File: config.mk
export PLATFORM = ihp-sg13g2
export DESIGN_NAME = lzc_seq_scanner
export DESIGN_NICKNAME = d
export VERILOG_FILES = /design/src/rtl/lzc_seq_scanner.sv
export SDC_FILE = /design/constraint.sdc
export NUM_CORES = 1
export LEC_CHECK = 0
export BUFFER_PORTS_ARGS = -buffer_cell sg13g2_buf_2
export CORE_MARGIN = 30
export CORE_UTILIZATION = 30
export CTS_CLUSTER_SIZE = 6
export DETAILED_ROUTE_END_ITERATION = 10
export PLACE_DENSITY = 0.47
export SLEW_MARGIN = 10
export SYNTH_ARGS = -nofsm -noshare
export SYNTH_HDL_FRONTEND = slang
export SYNTH_SLANG_ARGS = --single-unit
File: constraint.sdc
create_clock -name clk -period 1.2 [get_ports clk]
set_input_delay 0.12 -clock clk [delete_from_list [all_inputs] [get_ports clk]]
set_output_delay 0.12 -clock clk [all_outputs]
set_load 0.01 [all_outputs]
File: src/rtl/lzc_seq_scanner.sv
// Sequential leading-zero counter: scans the operand MSB-first one CHUNK per cycle
// and reports the leading-zero count (or all-zero) through a valid/ready handshake.
module lzc_seq_scanner #(
    parameter int unsigned WIDTH = 64,
    parameter int unsigned CHUNK = 16,
    localparam int unsigned NCHUNK = WIDTH / CHUNK,
    localparam int unsigned COUNT = $clog2(WIDTH)
) (
    input  logic             clk,
    input  logic             rst,
    input  logic             in_valid,
    output logic             in_ready,
    input  logic [WIDTH-1:0] in_data,
    output logic             out_valid,
    input  logic             out_ready,
    output logic [COUNT-1:0] out_count,
    output logic             out_zero,
    output logic             busy
);

    localparam int unsigned LVLS = $clog2(CHUNK);
    localparam int unsigned KW   = (NCHUNK > 1) ? $clog2(NCHUNK) : 1;
    localparam logic [KW-1:0] K_LAST = KW'(NCHUNK - 1);

    if ((WIDTH & (WIDTH - 1)) != 0) begin : g_bad_width
        $error("lzc_seq_scanner: WIDTH must be a power of two");
    end
    if ((CHUNK & (CHUNK - 1)) != 0 || CHUNK < 2) begin : g_bad_chunk
        $error("lzc_seq_scanner: CHUNK must be a power of two and at least 2");
    end
    if (WIDTH < CHUNK) begin : g_bad_ratio
        $error("lzc_seq_scanner: WIDTH must be at least CHUNK");
    end

    typedef enum logic [1:0] {
        IDLE = 2'd0,
        SCAN = 2'd1,
        DONE = 2'd2
    } state_t;

    state_t            state;
    logic [KW-1:0]     k;
    logic [WIDTH-1:0]  data_q;
    logic [CHUNK-1:0]  chunk;
    logic              chunk_nz;
    logic [LVLS-1:0]   chunk_lz;

    // Binary-tree leading-zero count: leaf j is bit j; at each level the upper child wins
    // when nonzero, otherwise the lower child's count is offset by the upper child's span.
    function automatic logic [LVLS:0] chunk_lzc(input logic [CHUNK-1:0] c);
        logic            nz  [LVLS+1][CHUNK];
        logic [LVLS-1:0] cnt [LVLS+1][CHUNK];
        for (int j = 0; j < CHUNK; j++) begin
            nz[0][j]  = c[j];
            cnt[0][j] = '0;
        end
        for (int l = 1; l <= LVLS; l++) begin
            for (int j = 0; j < CHUNK / 2; j++) begin
                nz[l][j]  = nz[l-1][2*j+1] | nz[l-1][2*j];
                cnt[l][j] = nz[l-1][2*j+1] ? cnt[l-1][2*j+1]
                                           : (cnt[l-1][2*j] | LVLS'(1 << (l - 1)));
            end
        end
        return {nz[LVLS][0], cnt[LVLS][0]};
    endfunction

    // The operand register is shifted left after each zero chunk, so the current chunk is always on top.
    assign chunk = data_q[WIDTH-1 -: CHUNK];

    always_comb begin
        {chunk_nz, chunk_lz} = chunk_lzc(chunk);
    end

    assign in_ready  = (state == IDLE) && !rst;
    assign out_valid = (state == DONE);
    assign busy      = (state != IDLE);

    always_ff @(posedge clk) begin
        if (rst) begin
            state     <= IDLE;
            k         <= '0;
            data_q    <= '0;
            out_count <= '0;
            out_zero  <= 1'b0;
        end else begin
            case (state)
                IDLE: begin
                    if (in_valid) begin
                        data_q <= in_data;
                        k      <= '0;
                        state  <= SCAN;
                    end
                end
                SCAN: begin
                    if (chunk_nz) begin
                        out_count <= (COUNT'(k) << LVLS) | COUNT'(chunk_lz);
                        out_zero  <= 1'b0;
                        state     <= DONE;
                    end else if (k == K_LAST) begin
                        out_count <= '0;
                        out_zero  <= 1'b1;
                        state     <= DONE;
                    end else begin
                        k      <= k + KW'(1);
                        data_q <= data_q << CHUNK;
                    end
                end
                DONE: begin
                    if (out_ready) begin
                        state <= IDLE;
                    end
                end
                default: state <= IDLE;
            endcase
        end
    end

endmodule

* Word level (Yosys, flattened, before mapping)
Index checks and enable logic that the tools add are counted.
** Storage, ports and cells
- Memories kept :: 0
- Memory bits (read-only) :: 0
- Input bits :: 68
- RAM bits :: 0
- Flip-flop bits (word level) :: 75
- Bits in latches :: 0
** Operators by class
- $mul :: 0
- Eq/ne operators :: 8
- Bitwise operators :: 16
- Reductions and logical operators :: 9
- Divide/modulo/power cells :: 0
- Add/sub/neg operators :: 1
- Magnitude comparators :: 0
- Muxes and demuxes :: 32
- Shifts and indexed selects :: 0
** Operators with widths (count)
- $mux W64 :: 3
- $pmux W64 S2 :: 1
- $mux W2 :: 11
- $or A1 B1 Y1 :: 15
- $mux W6 :: 2
- $mux W1 :: 10
- $mux W3 :: 2
- $ne A2 B2 Y1 const B :: 3
- $or A6 B4 Y6 :: 1
- $pmux W2 S3 :: 1
- $reduce_bool A2 Y1 :: 3
- $eq A2 B2 Y1 const B :: 2
- $mux W4 :: 1
- $pmux W2 S2 :: 1
- $reduce_and A4 Y1 :: 1
- $ne A3 B3 Y1 const B :: 1
- $reduce_and A3 Y1 :: 1
- $add A2 B1 Y2 const B :: 1
- $eq A2 B1 Y1 const B :: 1
- $logic_not A2 Y1 :: 1
- $ne A2 B1 Y1 const B :: 1
- $reduce_and A2 Y1 :: 1
- $logic_and A1 B1 Y1 :: 1
- $logic_not A1 Y1 :: 1

* Depth between registers and ports, before layout
Gate-level depths: netlist of run 1.
- Depth after elaboration :: 6
- Mapped depth :: 9

* Least setup slack after synthesis of run 1
No wires, ideal clock.
- Kind :: reg-to-reg
- Start :: reg data_q[49]
- End :: reg data_q[32]
- Required time :: 1066 ps
- Cell stages (with the launch flop) :: 10
- Clock period less this slack :: 1316 ps
- Slack :: -116 ps
- Arrival :: 1182 ps
- Buffers on the path :: 4
- Cells stage by stage :: dfrbpq_1 > or4_2 > nor4_2 > buf_8 > and2_2 > buf_8 > buf_16 > buf_16 > nor3_1 > nor4_2
** On the way
- Word-level cells in the longest chain between the ends :: 6
** Ends and longest elaborated chain
- start: declaration :: line 43 : logic [WIDTH-1:0] data_q;
- start signal: assignment :: line 89 : data_q <= in_data;
- start signal: assignment :: line 105 : data_q <= data_q << CHUNK;
- $or A1 B1 Y1 (4 in a row) :: line 59 : nz[l][j] = nz[l-1][2*j+1] | nz[l-1][2*j];
- $ne A2 B2 Y1 (no source line)
- $reduce_and A4 Y1 (no source line)
Every way passes these cells.
A chain may end at the register's enable or synchronous reset.

* Final worst setup path of run 1
- Start :: reg data_q[62]
- End :: reg data_q[29]
Same word-level chain as after synthesis.

==> results of run 1 <==
[cell usage after synthesis, drive strengths merged]
cell / count / area, um^2
mux2: 1 / 18.14
nor2: 46 / 337.5
nor4: 34 / 489.9
and2: 2 / 19.96
tiehi: 1 / 7.258
nor2b: 6 / 54.43
nand3b: 1 / 12.70
buf: 41 / 542.5
dfrbpq: 75 / 3674
inv: 21 / 114.3
dlygate4sd2: 6 / 87.09
nand3: 3 / 27.22
nor3: 69 / 626.0
a221oi: 18 / 261.3
o21ai: 72 / 653.2
or4: 4 / 63.50
a21oi: 47 / 431.8
nand2b: 4 / 36.29
nand2: 23 / 174.2
or2: 4 / 38.10
[per-layer routing]
layer	GRT usage	share of wire	routed length (um)	vias up
Metal1	-	-	-	2233
Metal4	0	0.013	245	0
Metal5	0	0	0	-
Metal2	0.1335	0.53	10410	1844
Metal3	0.09225	0.46	8910	72
[worst max-delay path, delay by kind of cell, from the launching register on]
family	cells	cell delay, ns
buf+inv	3	0.27
flops	1	0.17
simple gates	5	0.79
[registers in the layout (all words and copies together) (netlist names)]
register   flops
out_zero       1
out_count      6
k              2
state          2
data_q        64
[final cells by class]
class                   count  area [um^2]
clock buffers              27        821.9
clock inverters             5        27.22
fillers                  1554        13920
inverters                  21        114.3
multi-input cells         334         3816
flip-flops and latches     75         3676
tie cells                  75        544.3
repair buffers            205         2380
[worst paths after layout]
kind,cells after the start,to
max reg2reg,8,data_q[29]
max,8,data_q[29]
min reg2reg,2,out_count[1]
min,3,data_q[12]
[cells by family (layout without fill, tap and decap cells)]
kind of cell	after synthesis	in the layout
AO/OA/AOI/OAI	137	137
multiplexers	1	1
buffers and inverters	68	258
flip-flops	75	75
AND/OR/NAND/NOR	196	196
other	1	75
[report_power, final]
part / internal (mW) / switching, mW
registers: 3.65 / 0.121
clock network: 2.10 / 0.886
logic: 0.462 / 0.513
total: 6.21 / 1.52
[repair_timing]
action / CTS / global route
endpoints found under the setup margin: 73 / 75
pin swaps: 30 / 40
hold endpoints to repair: 15 / 0
setup buffers: 9 / 9
hold buffers: 16 / 0
resized for setup: 53 / 45
==> flow_summary_export.csv, run 1 <==
group,metric,value,unit
synthesis,synth_compound_area_frac,0.1755,
synthesis,synthSimpleGateAreaFrac,0.2451,
synthesis,postSynthAreaPerCell,16.04,um^2
critical_path,r2r-start,"data_q[62]",
cells_and_area,layout_commonest_cell,"buf_2",
clocking,htreeDepth,4,
sta,fin_crit,1.385,ns
clocking,numCtsBuffers,17,
sta,rsz0062_at_grt,"yes",
floorplanning,die_x,219.9,um
clocking,path_clk_slew,0.03,ns
placed_design,gp_congestion,0.5251,
sta,worst_hold_slack,0.008763,ns
drt,drc,0,
sta,max_freq,722.1,MHz
cells_and_area,final_util,0.4498,
sta,worst_pin_slew,0.2503,ns
floorplanning,fp.dieH,219.9,um
drt,dr.first_iter.drc_count,212,
run,maxCapViolCount,0,
critical_path,critPathLaunch,"data_q[62]",
critical_path,path_class,"register to register",
drt,via_per_inst,5.592,
drt,wire_per_inst,26.37,um
sta,setup_violations,75,
cells_and_area,drive_above_1_share,0.3261,
drt,vias,4149,
sta,drv_fanout,1,
critical_path,cp.required,1.35,ns
cells_and_area,postLayoutCellArea,11380,um^2
sta,finalSetupTns,-9.993,ns
critical_path,rrSetupSlack,-0.18,ns
synthesis,synthMuxAreaShare,0.002366,
global_routing,overflow,0,
synthesis,ys_ff_latch,75,
sta,slew_headroom,0.9002,
critical_path,slowest_stage,"or4_2",
floorplanning,core-area,25300,um^2
synthesis,synth-warning-count,1,
critical_path,crit_path_end_kind,"register",
floorplanning,dieArea,48350,um^2
critical_path,cpPeakStageDelay,0.26,ns
cells_and_area,n_antenna_cell,0,
hold_path,hold_start,"in_data[12]",
critical_path,cp.arrival,1.54,ns
clocking,clk_latency,0.30,ns
global_routing,grt_max_degree,17,
floorplanning,ios,78,
sta,setup_slack,-0.1848,ns
status,status,"finished, violations left",
clocking,cts_buffer_depth,2,
synthesis,synth-xor-area-share,0,
global_routing,grt_pass1_vias,4354,
drt,drt-total-wl,19.57,mm
critical_path,cp_common_cell,"nor4_2",
cells_and_area,nets,797,
sta,fin_skew,0.004842,ns
drt,dr.pass1.iters,4,
global_routing,antenna_found_initial,0,
placed_design,io_buffers,77,
global_routing,track_usage,0.05545,
hold_path,hp-class,"primary input to register",
clocking,cts_tree,"done",
placed_design,dpl_cell_area,9281,um^2
cells_and_area,mostFrequentLayoutCells,"buf_2 (100), tiehi (75), dfrbpq_1 (74)",
sta,hold_viol_final,0,
cells_and_area,area_delta_synth_final,48.38,%
floorplanning,floorplan.initialDensity,0.3031,
cells_and_area,fin_cells,742,
power,max-vdd-ir-drop,14960,uV
drt,drt.antenna.violating_nets,0,
synthesis,syn_area,7669,um^2
sta,final_max_slew_viol_count,0,
critical_path,startpoint_type,"register",
clocking,cts.sinks,75,
critical_path,path_max_fanout,8,
power,p_leak,943.3,nW
placed_design,dpl_worst_slack,-0.2203,ns
floorplanning,taps,0,
status,failed_checks,"max-fanout violations, negative setup slack",
global_routing,grt_pass1_wl,29.98,mm
synthesis,synth_cells,478,
critical_path,crit_chain,"or4_2 > nor4_2 > and2_2 > buf_8 > buf_16 > buf_1 > nor3_2 > nor4_2",
clocking,cts_root_buffer,"buf_8",
synthesis,synth_comb_area_leader,"simple AND/OR/NAND/NOR gates",
power,power.density,679.2,nW/um^2
placed_design,dp_cells,678,
sta,period_share,1.154,
power,power,7.730,mW
synthesis,synth_cell_types,31,
placed_design,hpwl,15.42,mm
floorplanning,rows,42,
synthesis,synth-seq-area-share,0.4791,
Note: power is estimated with default switching activity, not from simulation.
==> run 2, diff against run 1 <==
Settings changed: PLACE_DENSITY 0.47 to 0.49.
==> run 2 against run 1 <==
- the run still ends with max-fanout violations, negative setup slack unresolved
- global-route usage is 0.21 points lower
- register-to-register slack improved by 0.03 ns
- final area about the same
- worst setup slack improved by 0.029 ns
- largest power group unchanged
==> flow_summary_export.csv, run 2 (same netlist as run 1, synthesis figures left out) <==
group,metric,value,unit
floorplanning,taps,0,
hold_path,hp-class,"primary input to register",
cells_and_area,mostFrequentLayoutCells,"buf_2 (94), buf_1 (79), tiehi (75)",
clocking,cts.sinks,75,
cells_and_area,drive_above_1_share,0.3338,
drt,wirelength_metal2,10.13,mm
floorplanning,dieArea,48350,um^2
sta,worst_pin_slew,0.2310,ns
drt,wl_metal4,386,um
placed_design,hpwl,15.30,mm
global_routing,grt_pass1_wl,29.23,mm
run,maxCapViolCount,0,
floorplanning,die_x,219.9,um
drt,dr.first_iter.drc_count,148,
placed_design,dp_cells,680,
clocking,clk_latency,0.29,ns
critical_path,crit_path_end_kind,"register",
cells_and_area,nets,798,
floorplanning,ios,78,
drt,via_per_inst,5.585,
status,failed_checks,"max-fanout violations, negative setup slack",
sta,period_share,1.130,
sta,setup_violations,75,
hold_path,holdPathEnd,"data_q[4]",
global_routing,grt_pass1_vias,4415,
power,power.density,676.5,nW/um^2
drt,vias,4150,
critical_path,reg2reg_depth,8,
clocking,htreeDepth,4,
clocking,cts_buffer_depth,2,
clocking,cts_tree,"done",
hold_path,worstHoldPathCells,3,
critical_path,cp.required,1.37,ns
sta,drv_fanout,1,
sta,fin_crit,1.355,ns
sta,hold_viol_final,0,
power,p_leak,944.9,nW
global_routing,overflow,0,
global_routing,grt_max_degree,17,
floorplanning,rows,42,
critical_path,r2r-start,"data_q[63]",
placed_design,gp_congestion,0.5303,
cells_and_area,largest_reg_flops,64,
sta,final_max_slew_viol_count,0,
drt,drt-total-wl,19.54,mm
sta,worst_hold_slack,0.01202,ns
floorplanning,floorplan.initialDensity,0.3031,
drt,dr.pass1.iters,4,
hold_path,hold_start,"in_data[4]",
sta,setup_slack,-0.1555,ns
critical_path,startpoint_type,"register",
critical_path,rrSetupSlack,-0.16,ns
critical_path,cp.arrival,1.53,ns
drt,drc,0,
drt,dr_wl_metal3,9.018,mm
floorplanning,core-area,25300,um^2
drt,drt.antenna.violating_nets,0,
sta,max_freq,737.7,MHz
power,max-vdd-ir-drop,16640,uV
sta,rsz0062_at_grt,"yes",
cells_and_area,layout_commonest_cell,"buf_2",
cells_and_area,area_delta_synth_final,48.26,%
cells_and_area,regMostFlops,"data_q",
sta,slew_headroom,0.9079,
clocking,path_clk_slew,0.03,ns
clocking,numCtsBuffers,17,
floorplanning,fp.dieH,219.9,um
clocking,cts_root_buffer,"buf_8",
critical_path,path_class,"register to register",
critical_path,worstReg2RegEnd,"data_q[41]",
critical_path,path_max_fanout,7,
status,status,"finished, violations left",
global_routing,antenna_found_initial,0,
cells_and_area,reg_top3,"data_q: 64 flops, out_count: 6 flops",
placed_design,io_buffers,77,
drt,wire_per_inst,26.30,um
global_routing,track_usage,0.05339,
sta,fin_skew,0.005331,ns
cells_and_area,n_antenna_cell,0,
cells_and_area,fin_cells,743,
[run 2: cell types whose count changed in the layout (fill, tap and decap cells not counted), moves of 2 or more]
cell           previous run  this run
buf_16                   23        21
buf_4                     3         8
buf_8                    18        21
buf_1                    72        79
nor3_1                   17        15
a21oi_2                  14        16
buf_2                   100        94
dlygate4sd3_1            16        10
a21oi_1                  33        31
nor3_2                   52        54
[run 2: metrics by stage]
step                setup slack [ns]  utilization  instance area, um^2  power (mW)  TNS (ns)
floorplan                   -0.08189            -                 8335       4.266    -3.397
global placement             -0.1420       0.3697                 9353       4.583    -5.985
detailed placement           -0.1788       0.3700                 9360       4.598    -8.145
CTS                          -0.1621       0.4320                10930       7.676    -9.141
global route                 -0.2666       0.4494                11370       7.968    -16.69
finish                       -0.1555       0.4494                11370       7.692    -7.938
[run 2: report_power, final]
part           switching, mW  internal (mW)
Clock                  0.874           2.10
Combinational          0.512          0.442
Sequential             0.116           3.65
Total                   1.50           6.19
[run 2: per-layer routing]
layer,vias to the layer above,share of wire,track usage
Metal3,58,0.46,0.09161
Metal1,2233,-,-
Metal2,1859,0.52,0.1243
Metal4,0,0.020,0.0006339
Metal5,-,0,0
[run 2: layout make-up]
type                    count  area (um^2)
fillers                  1539        13930
multi-input cells         334         3856
flip-flops and latches     75         3676
repair buffers            206         2332
clock buffers              27        821.9
tie cells                  75        544.3
inverters                  21        114.3
clock inverters             5        27.22
[run 2: repair_timing]
item / in CTS / in global routing
gates resized for setup: 66 / 43
setup buffers: 9 / 15
pin swaps: 24 / 34
endpoints found under the setup margin: 75 / 75
endpoints found under the hold margin: 10 / 0
hold buffers: 10 / 0
[run 2: critical path, cell delays in order (launching register included)]
cell      delay (ns)
dfrbpq_2        0.18
or4_2           0.26
nor4_2          0.18
buf_2           0.15
nand2_2         0.09
buf_8           0.12
buf_16          0.08
nor3_2          0.13
nor4_2          0.06
[run 2: worst max-delay path by stage]
stage                 end  slack (ns)       start
2_1_floorplan  data_q[32]       -0.08  data_q[63]
3_3_place_gp   data_q[33]       -0.14  data_q[63]
3_5_place_dp   data_q[32]       -0.18  data_q[63]
4_1_cts        data_q[10]       -0.16  data_q[48]
5_1_grt        data_q[20]       -0.27  data_q[63]
6_report       data_q[41]       -0.16  data_q[63]
==> run 3, diff against run 2 <==
Settings changed: CORE_UTILIZATION 30 to 50, PLACE_DENSITY 0.49 to 0.84, RECOVER_POWER set to 25.
==> run 3 against run 2 <==
- the run still ends with max-fanout violations, negative setup slack unresolved
- final area fell by 1.3%
- count of clock-buffer cells in the layout stayed put
- global-route usage rose by 2.8 points
- core utilization rose by 30 points
- sequential share of layout area rose by 0.47 points
- worst setup slack got worse by 0.029 ns
- clock power down 38%
- register-to-register slack got worse by 0.03 ns
- via count rose by 12%
- critical path type unchanged
- critical endpoint is now data_q[23]
- largest power group unchanged
- highest routed layer is now Metal5
==> flow_summary_export.csv, run 3 (same netlist as run 1, synthesis figures left out) <==
group,metric,value,unit
sta,period_share,1.154,
placed_design,dpl_worst_slack,-0.1887,ns
clocking,cts_tree,"done",
cells_and_area,area_delta_synth_final,46.30,%
cells_and_area,postLayoutCellArea,11220,um^2
drt,wirelength_metal2,11.40,mm
floorplanning,rows,32,
hold_path,hp-class,"primary input to register",
sta,fin_crit,1.385,ns
power,power,6.615,mW
cells_and_area,mostFrequentLayoutCells,"buf_2 (94), buf_1 (86), tiehi (75)",
drt,dr_wl_metal3,8.550,mm
critical_path,crit_chain,"or4_2 > nor4_2 > buf_2 > nand2_2 > buf_8 > buf_16 > nor3_2 > nor4_2",
critical_path,cp_common_cell,"nor4_2",
run,maxCapViolCount,0,
power,power.density,589.6,nW/um^2
placed_design,io_buffers,77,
critical_path,reg2reg_depth,8,
global_routing,track_usage,0.08090,
clocking,cts_buffer_depth,2,
global_routing,antenna_found_initial,0,
cells_and_area,fillers,594,
critical_path,cpPeakStageDelay,0.26,ns
sta,worst_pin_slew,0.2703,ns
sta,setup_slack,-0.1849,ns
drt,via_per_inst,6.054,
sta,hold_viol_final,0,
drt,dr.first_iter.drc_count,343,
critical_path,critPathLaunch,"data_q[63]",
clocking,cts.sinks,75,
power,p_leak,329.3,nW
cells_and_area,final_util,0.7519,
cells_and_area,nets,820,
drt,dr.pass1.iters,5,
power,power_frac_seq,0.569,
status,status,"finished, violations left",
global_routing,grt_pass1_vias,4427,
floorplanning,floorplan.initialDensity,0.5140,
floorplanning,die_x,183.9,um
cells_and_area,n_antenna_cell,0,
critical_path,worstReg2RegEnd,"data_q[23]",
critical_path,startpoint_type,"register",
power,cellInternalPower,5.217,mW
critical_path,crit_path_end,"data_q[23]",
global_routing,overflow,0,
sta,worst_hold_slack,0.01706,ns
floorplanning,fp.dieH,183.9,um
power,max-vdd-ir-drop,6888,uV
floorplanning,taps,0,
cells_and_area,largest_reg_flops,64,
critical_path,rrSetupSlack,-0.18,ns
clocking,clk_latency,0.34,ns
critical_path,crit_path_end_kind,"register",
sta,max_freq,722.1,MHz
drt,drt-total-wl,21.14,mm
global_routing,grt_pass1_wl,30.92,mm
placed_design,dpl_cell_area,9330,um^2
drt,vias,4631,
power,switching_share,0.2114,
hold_path,hold_start,"in_data[42]",
critical_path,r2r-start,"data_q[63]",
cells_and_area,regMostFlops,"data_q",
drt,drc,0,
drt,drt.antenna.violating_nets,0,
critical_path,slowest_stage,"or4_2",
clocking,htreeDepth,4,
drt,wire_per_inst,27.63,um
power,p_sw,1.398,mW
floorplanning,ios,78,
cells_and_area,drive_above_1_share,0.3020,
global_routing,grt_max_degree,17,
clocking,cts_root_buffer,"buf_4",
clocking,numCtsBuffers,17,
cells_and_area,layout_commonest_cell,"buf_2",
sta,slew_headroom,0.8922,
critical_path,cp.arrival,1.60,ns
sta,setup_violations,75,
sta,final_max_slew_viol_count,0,
critical_path,path_class,"register to register",
critical_path,path_max_fanout,8,
sta,fin_skew,0.004803,ns
placed_design,gp_congestion,0.5570,
floorplanning,core-area,14920,um^2
sta,drv_fanout,1,
placed_design,hpwl,14.78,mm
drt,wl_metal4,1.148,mm
power,p_clk_frac,0.278,
power,power.share.combinational,0.152,
drt,highest_layer,"Metal5",
status,failed_checks,"max-fanout violations, negative setup slack",
floorplanning,dieArea,33800,um^2
clocking,path_clk_slew,0.04,ns
sta,rsz0062_at_grt,"yes",
cells_and_area,reg_top3,"data_q: 64 flops, out_count: 6 flops",
critical_path,cp.required,1.41,ns
run 3: cell count changes in the layout (fill, tap and decap cells not counted), sizes merged:
cell / change
dlygate4sd3: +24
buf: -2
run 3: final cells by class:
class                   count  area, um^2  area share
flip-flops and latches     75        3680      0.3279
inverters                  21       114.3     0.01019
tie cells                  75       544.3     0.04851
clock buffers              27       464.5     0.04140
repair buffers            228        2625      0.2340
clock inverters             5       27.22    0.002426
multi-input cells         334        3765      0.3355
run 3: power groups by stage:
| stage | clock (mW) | sequential, mW | combinational [mW] |
|---|---|---|---|
| 2_1_floorplan | 0 | 3.76 | 0.510 |
| 3_3_place_gp | 0 | 3.77 | 0.763 |
| 3_5_place_dp | 0 | 3.78 | 0.797 |
| 4_1_cts | 1.87 | 3.76 | 0.916 |
| 5_1_grt | 1.97 | 3.78 | 1.09 |
| 6_report | 1.84 | 3.77 | 1.01 |
run 3: repair_timing:
item,4_1_cts,5_1_grt
setup buffers,14,8
gates cloned,0,0
hold buffers,30,4
setup endpoints to repair,75,76
endpoints found under the hold margin,30,4
gates resized for setup,58,28
pin swaps,33,31
run 3: routing by layer:
metal,up-vias,GRT usage
Metal1,2273,-
Metal2,2126,0.2169
Metal3,226,0.1168
Metal4,6,0.0007894
Metal5,-,0
run 3: worst max-delay path, delay by kind of cell, from the launching register on:
family                 cells  cell delay (ns)
and+or+nand+nor            5             0.72
buffers and inverters      3             0.35
DFF                        1             0.18
run 3: metrics by stage:
stage,setup TNS [ns],instances
final,-9.658,765
after global routing,-14.11,765
after CTS,-10.42,754
after detailed placement,-8.551,678
after global placement,-4.905,678
after floorplan,-3.397,552
run 3: worst min path at each step:
stage	cells past startpoint	to
2_1_floorplan	2	data_q[10]
5_1_grt	3	data_q[42]
3_5_place_dp	2	out_count[0]
6_report	3	data_q[42]
3_3_place_gp	2	out_count[1]
4_1_cts	3	data_q[54]
